==> config.mk <==
export PLATFORM = asap7
export DESIGN_NAME = eka_icache
export DESIGN_NICKNAME = d
export VERILOG_FILES = /design/src/rtl/eka_icache_pkg.sv /design/src/rtl/eka_icache_data_array.sv /design/src/rtl/eka_icache.sv
export SDC_FILE = /design/constraint.sdc
export NUM_CORES = 2
export LEC_CHECK = 0
export BUFFER_PORTS_ARGS = -buffer_cell BUFx2_ASAP7_75t_R
export CAP_MARGIN = 30
export CORE_AREA = 1 1 79.4 56.1
export CORNER = BC
export DETAILED_ROUTE_END_ITERATION = 6
export DIE_AREA = 0 0 80.4 57.1
export PLACE_DENSITY_LB_ADDON = 0.25
export SKIP_LAST_GASP = 1
export SYNTH_ARGS = -nofsm -noshare
export SYNTH_HDL_FRONTEND = slang
export SYNTH_SLANG_ARGS = --single-unit
==> constraint.sdc <==
# times in ps, capacitances in fF
create_clock -name clk -period 577 [get_ports clk]
set_clock_uncertainty 20 [all_clocks]
set_input_delay 28.85 -clock clk [delete_from_list [all_inputs] [get_ports clk]]
set_output_delay 28.85 -clock clk [all_outputs]
set_load 1 [all_outputs]
==> src/rtl/eka_icache_pkg.sv <==
// Shared types, constants and address-width helpers for the eka_icache instruction cache.
package eka_icache_pkg;

  typedef enum logic [1:0] {
    IDLE = 2'd0,
    REQ  = 2'd1,
    FILL = 2'd2
  } state_t;

  localparam logic [31:0] NOP = 32'h0000_0013;

  function automatic int offset_bits(input int words_per_line);
    return $clog2(words_per_line);
  endfunction

  function automatic int index_bits(input int lines);
    return $clog2(lines);
  endfunction

  function automatic int tag_bits(input int addr_width, input int lines, input int words_per_line);
    return addr_width - 2 - $clog2(lines) - $clog2(words_per_line);
  endfunction

endpackage

==> src/rtl/eka_icache_data_array.sv <==
// Line data storage: one combinational read port, one synchronous write port, no reset.
module eka_icache_data_array
  import eka_icache_pkg::*;
#(
  parameter int LINES          = 16,
  parameter int WORDS_PER_LINE = 4
) (
  input  logic                                    clk,
  input  logic                                    we,
  input  logic [$clog2(LINES*WORDS_PER_LINE)-1:0] waddr,
  input  logic [31:0]                             wdata,
  input  logic [$clog2(LINES*WORDS_PER_LINE)-1:0] raddr,
  output logic [31:0]                             rdata
);

  logic [31:0] mem_q [LINES*WORDS_PER_LINE];

  always_ff @(posedge clk) begin
    if (we) mem_q[waddr] <= wdata;
  end

  assign rdata = mem_q[raddr];

endmodule

==> src/rtl/eka_icache.sv <==
// Direct-mapped instruction cache with zero-latency hits and line refill FSM.
// Optional performance counters enabled by defining EKA_ICACHE_PERF_EN.
module eka_icache
  import eka_icache_pkg::*;
#(
  parameter int ADDR_WIDTH     = 32,
  parameter int LINES          = 16,
  parameter int WORDS_PER_LINE = 4
) (
  input  logic                  clk,
  input  logic                  reset,
  input  logic [ADDR_WIDTH-1:0] inst_addr,
  output logic [31:0]           instruction,
  output logic                  inst_valid,
  input  logic                  flush,
  output logic                  mem_req,
  output logic [ADDR_WIDTH-1:0] mem_addr,
  input  logic                  mem_ack,
  input  logic                  mem_rvalid,
  input  logic [31:0]           mem_rdata,
  output logic [31:0]           hit_count,
  output logic [31:0]           miss_count
);

  localparam int OW = offset_bits(WORDS_PER_LINE);
  localparam int IW = index_bits(LINES);
  localparam int TW = tag_bits(ADDR_WIDTH, LINES, WORDS_PER_LINE);

  state_t                state_q, state_d;
  logic [LINES-1:0]      valid_q, valid_d;
  logic [OW-1:0]         cnt_q, cnt_d;
  logic                  mem_req_q, mem_req_d;
  logic [ADDR_WIDTH-1:0] mem_addr_q, mem_addr_d;
  logic                  flushed_q, flushed_d;
  logic [TW-1:0]         tag_q [LINES];

  logic [IW-1:0] idx;
  logic [TW-1:0] tag;
  logic [IW-1:0] fill_idx;
  logic [31:0]   rdata;
  logic          hit, miss_event, beat_we, last_beat;
  logic [1:0]    unused_addr_bits;

  assign unused_addr_bits = inst_addr[1:0];
  assign idx      = inst_addr[OW+2 +: IW];
  assign tag      = inst_addr[ADDR_WIDTH-1 -: TW];
  assign fill_idx = mem_addr_q[OW+2 +: IW];

  assign hit        = (state_q == IDLE) && !flush && valid_q[idx] && (tag_q[idx] == tag);
  assign miss_event = (state_q == IDLE) && !flush && !hit;
  assign beat_we    = (state_q == FILL) && mem_rvalid;
  assign last_beat  = beat_we && (&cnt_q);

  assign inst_valid  = hit;
  assign instruction = hit ? rdata : NOP;
  assign mem_req     = mem_req_q;
  assign mem_addr    = mem_addr_q;

  eka_icache_data_array #(
    .LINES          (LINES),
    .WORDS_PER_LINE (WORDS_PER_LINE)
  ) u_data (
    .clk   (clk),
    .we    (beat_we),
    .waddr ({fill_idx, cnt_q}),
    .wdata (mem_rdata),
    .raddr (inst_addr[2 +: IW+OW]),
    .rdata (rdata)
  );

  always_comb begin
    state_d    = state_q;
    valid_d    = valid_q;
    cnt_d      = cnt_q;
    mem_req_d  = mem_req_q;
    mem_addr_d = mem_addr_q;
    flushed_d  = flushed_q;
    case (state_q)
      IDLE: begin
        if (miss_event) begin
          state_d    = REQ;
          mem_req_d  = 1'b1;
          mem_addr_d = {inst_addr[ADDR_WIDTH-1:OW+2], {(OW+2){1'b0}}};
          flushed_d  = 1'b0;
        end
      end
      REQ: begin
        flushed_d = flushed_q | flush;
        if (mem_ack) begin
          state_d   = FILL;
          mem_req_d = 1'b0;
          cnt_d     = '0;
        end
      end
      FILL: begin
        flushed_d = flushed_q | flush;
        if (beat_we) cnt_d = cnt_q + 1'b1;
        // A flush seen at any point of the refill, including the last beat, keeps the line invalid.
        if (last_beat) begin
          state_d = IDLE;
          if (!flushed_q && !flush) valid_d[fill_idx] = 1'b1;
        end
      end
      default: state_d = IDLE;
    endcase
    if (flush) valid_d = '0;
  end

  always_ff @(posedge clk or posedge reset) begin
    if (reset) begin
      state_q    <= IDLE;
      valid_q    <= '0;
      cnt_q      <= '0;
      mem_req_q  <= 1'b0;
      mem_addr_q <= '0;
      flushed_q  <= 1'b0;
    end else begin
      state_q    <= state_d;
      valid_q    <= valid_d;
      cnt_q      <= cnt_d;
      mem_req_q  <= mem_req_d;
      mem_addr_q <= mem_addr_d;
      flushed_q  <= flushed_d;
    end
  end

  always_ff @(posedge clk) begin
    if (last_beat) tag_q[fill_idx] <= mem_addr_q[ADDR_WIDTH-1 -: TW];
  end

`ifdef EKA_ICACHE_PERF_EN
  logic [31:0] hit_cnt_q, hit_cnt_d, miss_cnt_q, miss_cnt_d;

  always_comb begin
    hit_cnt_d  = hit_cnt_q;
    miss_cnt_d = miss_cnt_q;
    if (hit && !(&hit_cnt_q))          hit_cnt_d  = hit_cnt_q + 32'd1;
    if (miss_event && !(&miss_cnt_q))  miss_cnt_d = miss_cnt_q + 32'd1;
  end

  always_ff @(posedge clk or posedge reset) begin
    if (reset) begin
      hit_cnt_q  <= '0;
      miss_cnt_q <= '0;
    end else begin
      hit_cnt_q  <= hit_cnt_d;
      miss_cnt_q <= miss_cnt_d;
    end
  end

  assign hit_count  = hit_cnt_q;
  assign miss_count = miss_cnt_q;
`else
  assign hit_count  = 32'd0;
  assign miss_count = 32'd0;
`endif

endmodule

==> impl_metrics.tcl <==
set metrics [dict create \
    seq_area_frac_synth 0.425 \
    finalSetupViolCount 0 \
    final_antenna_net_count 0 \
    final_common_cell "AO21x1" \
    critPathMaxStageDelay_ps 63 \
    relSlewSlack 0.165 \
    gp_congestion 0.567 \
    die_area_sq_um 4590 \
    hp-start "inst_addr[4]" \
    finalSetupTns_ps 0 \
    ir_drop_mv 5.72 \
    endpoint_kind "output port" \
    final_layout_size_suffix_gt1_frac 0.254 \
    routed_wirelength_mm 46.5 \
    ctsHtreeMaxLevel 3 \
    clock_path_buffers 4 \
    clk_latency_ps 107 \
    synth_cell_types 44 \
    diodes 0 \
    status "finished clean" \
    ys_seq_elements 2482 \
    track_usage 0.116 \
    cp_slowest_cell "INVx4" \
    worst_slew_pin_slew_ps 267 \
    crit_family "buffers and inverters" \
    crit_arrival_ps 523 \
    ys.warnings.count 1 \
    timing.rr.start "state_q[1]" \
    grt_pass1_vias 101000 \
    critical_path_buf_inv_count 5 \
    gr-total-overflow 0 \
    hold_violations 0 \
    r2r_end "tag_q[8][22]" \
    synthFlopType "DFFHQNx1" \
    vias 121000 \
    min_to "mem_addr[4]" \
    r2r_cells 5 \
    postCtsHoldBufs 451 \
    first_pass_iters 7 \
    dieWidth_um 80.4 \
    finalCriticalPeriod_ps 572 \
    pin_count 199 \
    dp_hpwl_mm 26.9 \
    cp_max_fo 76 \
    hold_depth 4 \
    syn_to_final_growth_pct 4.13 \
    p_total_mw 19.5 \
    syn_avg_cell_area_sq_um 0.125 \
    clk_pin_slew_ps 14 \
    numPortBuffers 128 \
    cap_violations 0 \
    rrSetupSlack_ps 155 \
    start_util 0.399 \
    syn-cell-area_sq_um 1710 \
    timing.fmax_ghz 1.75 \
    clkSinkCount 2482 \
    crit_chain "BUFx2, BUFx4, INVx4, OA211x2, OR3x1, AO33x2, NAND2x1, AND4x1, AND5x1, AND4x1, BUFx3, OA211x2, BUFx2" \
    grt_max_degree 114 \
    startpoint_type "primary input" \
    synthArstFlopShare 0.0201 \
    num_rows 203 \
    finalCritPeriodShare 0.991 \
    power_density_nw_per_um2 10900 \
    post_cts_resized 0 \
    layout_common_cells "3473 x AO21x1, 2432 x DFFHQNx1, 2112 x NOR2x1" \
    hold_path.class "in2reg" \
    netlist_instances 13700 \
    nNetsFinal 13500 \
    drt_iter0_drc 2807 \
    power.leakage_nw 1190 \
    drc 0 \
    post_drt_wl_per_cell_um 3.25 \
    cts_tree "done" \
    drv_slew 0 \
    dieHeight_um 57.1 \
    path_class "in2out" \
    cts_setup_buffers 0 \
    cp.required_ps 528 \
    vias_per_cell 8.45 \
    cts_buffers 125 \
    grt_pass1_wl_mm 65.5 \
    core-area_sq_um 4290 \
    cts-root-buf "BUFx16f" \
    rsz0062_at_grt "no" \
]
[worst reg2reg max path: cells and delay by family, from the launching register on]
kind	cells	stage delay, ps
AND/OR/NAND/NOR	3	203
flip-flops	1	72
buffers and inverters	1	63
AO/OA/AOI/OAI	1	50
[area by class of cell]
type | instances | area (sq um)
tie | 118 | 5.16
clock inverter | 38 | 4.40
tap | 713 | 20.8
sequential | 2482 | 728
timing repair buffer | 895 | 77.7
inverter | 573 | 25.3
multi-input combinational | 9282 | 856
clock buffer | 190 | 66.1
fill | 21300 | 2510
[flip-flops by register name, summed over array words and instances (netlist names)]
name,count
flushed_q,1
u_data.mem_q,2048
mem_req,1
valid_q,16
tag_q,384
cnt_q,2
state_q,2
mem_addr,28
[per-layer routing]
metal | routed length, um | track usage | vias to the layer above
M2 | 20600 | 0.311 | 68700
M1 | - | - | 44800
M3 | 20600 | 0.218 | 6753
M4 | 4390 | 0.0207 | 567
M6 | 0 | 0 | 0
M5 | 987 | 0.0163 | 0
M7 | 0 | 0 | -
[how the worst max path moves through the flow]
stage                             from         endpoint  slack (ps)  cells past startpoint
after detailed placement  inst_addr[6]   instruction[6]          34                     12
after floorplan           inst_addr[4]  instruction[29]         233                     13
after global routing      inst_addr[6]   instruction[6]          10                     13
after global placement    inst_addr[6]   instruction[6]          41                     12
final                     inst_addr[6]   instruction[6]           5                     13
after CTS                 inst_addr[6]   instruction[6]          23                     13
[cell usage after synthesis, types with 6 or more instances]
cell,n,area share
AND2x2,879,0.045
AND3x1,81,0.0041
AND3x4,8,0.00095
AND4x1,32,0.0019
AND5x1,12,0.00082
AO211x2,29,0.0039
AO21x1,3473,0.18
AO221x1,7,0.00060
AOI211x1,14,0.0014
AOI21x1,58,0.0039
AOI22x1,11,0.00094
BUFx12f,7,0.0011
BUFx2,1354,0.058
BUFx3,24,0.0012
BUFx6f,13,0.0011
DFFASRHQNx1,50,0.011
DFFHQNx1,2432,0.41
INVx1,570,0.015
NAND2x1,758,0.039
NAND3x1,8,0.00075
NOR2x1,2137,0.11
NOR3x1,7,0.00066
OA211x2,604,0.041
OA21x2,543,0.032
OAI21x1,109,0.0074
OAI22x1,6,0.00051
OR2x2,204,0.010
OR3x1,250,0.013
OR4x1,16,0.00095
OR5x1,7,0.00048
XNOR2x2,10,0.00094
[power by group]
| part | switching [mW] | internal, mW |
|---|---|---|
| clock network | 2.42 | 3.46 |
| registers | 0.778 | 8.55 |
| logic | 1.89 | 2.36 |
[stage by stage]
| step | area (sq um) | hold slack [ps] | cells | util | setup WS (ps) |
|---|---|---|---|---|---|
| after floorplan | 1720 | 14.2 | 13900 | - | 233 |
| after global placement | 1680 | 23.9 | 13600 | 0.391 | 40.5 |
| after detailed placement | 1680 | 23.8 | 13600 | 0.391 | 33.6 |
| after CTS | 1780 | 0.171 | 14300 | 0.415 | 23.3 |
| after global routing | 1780 | 14.0 | 14300 | 0.415 | 9.80 |
| final | 1780 | 19.0 | 14300 | 0.415 | 5.42 |
[logic make-up (layout without fill, tap and decap cells)]
kind of cell,after synthesis,count (layout),share of synthesized area
and+or+nand+nor,4401,4401,0.227
buffers and inverters,1976,1696,0.0760
xor gates and xnor gates,11,11,0.00104
AOI/OAI and AO/OA,4870,4870,0.271
other,2,118,0.0000511
DFF,2482,2482,0.425
Note: power is estimated with default switching activity, not from simulation.
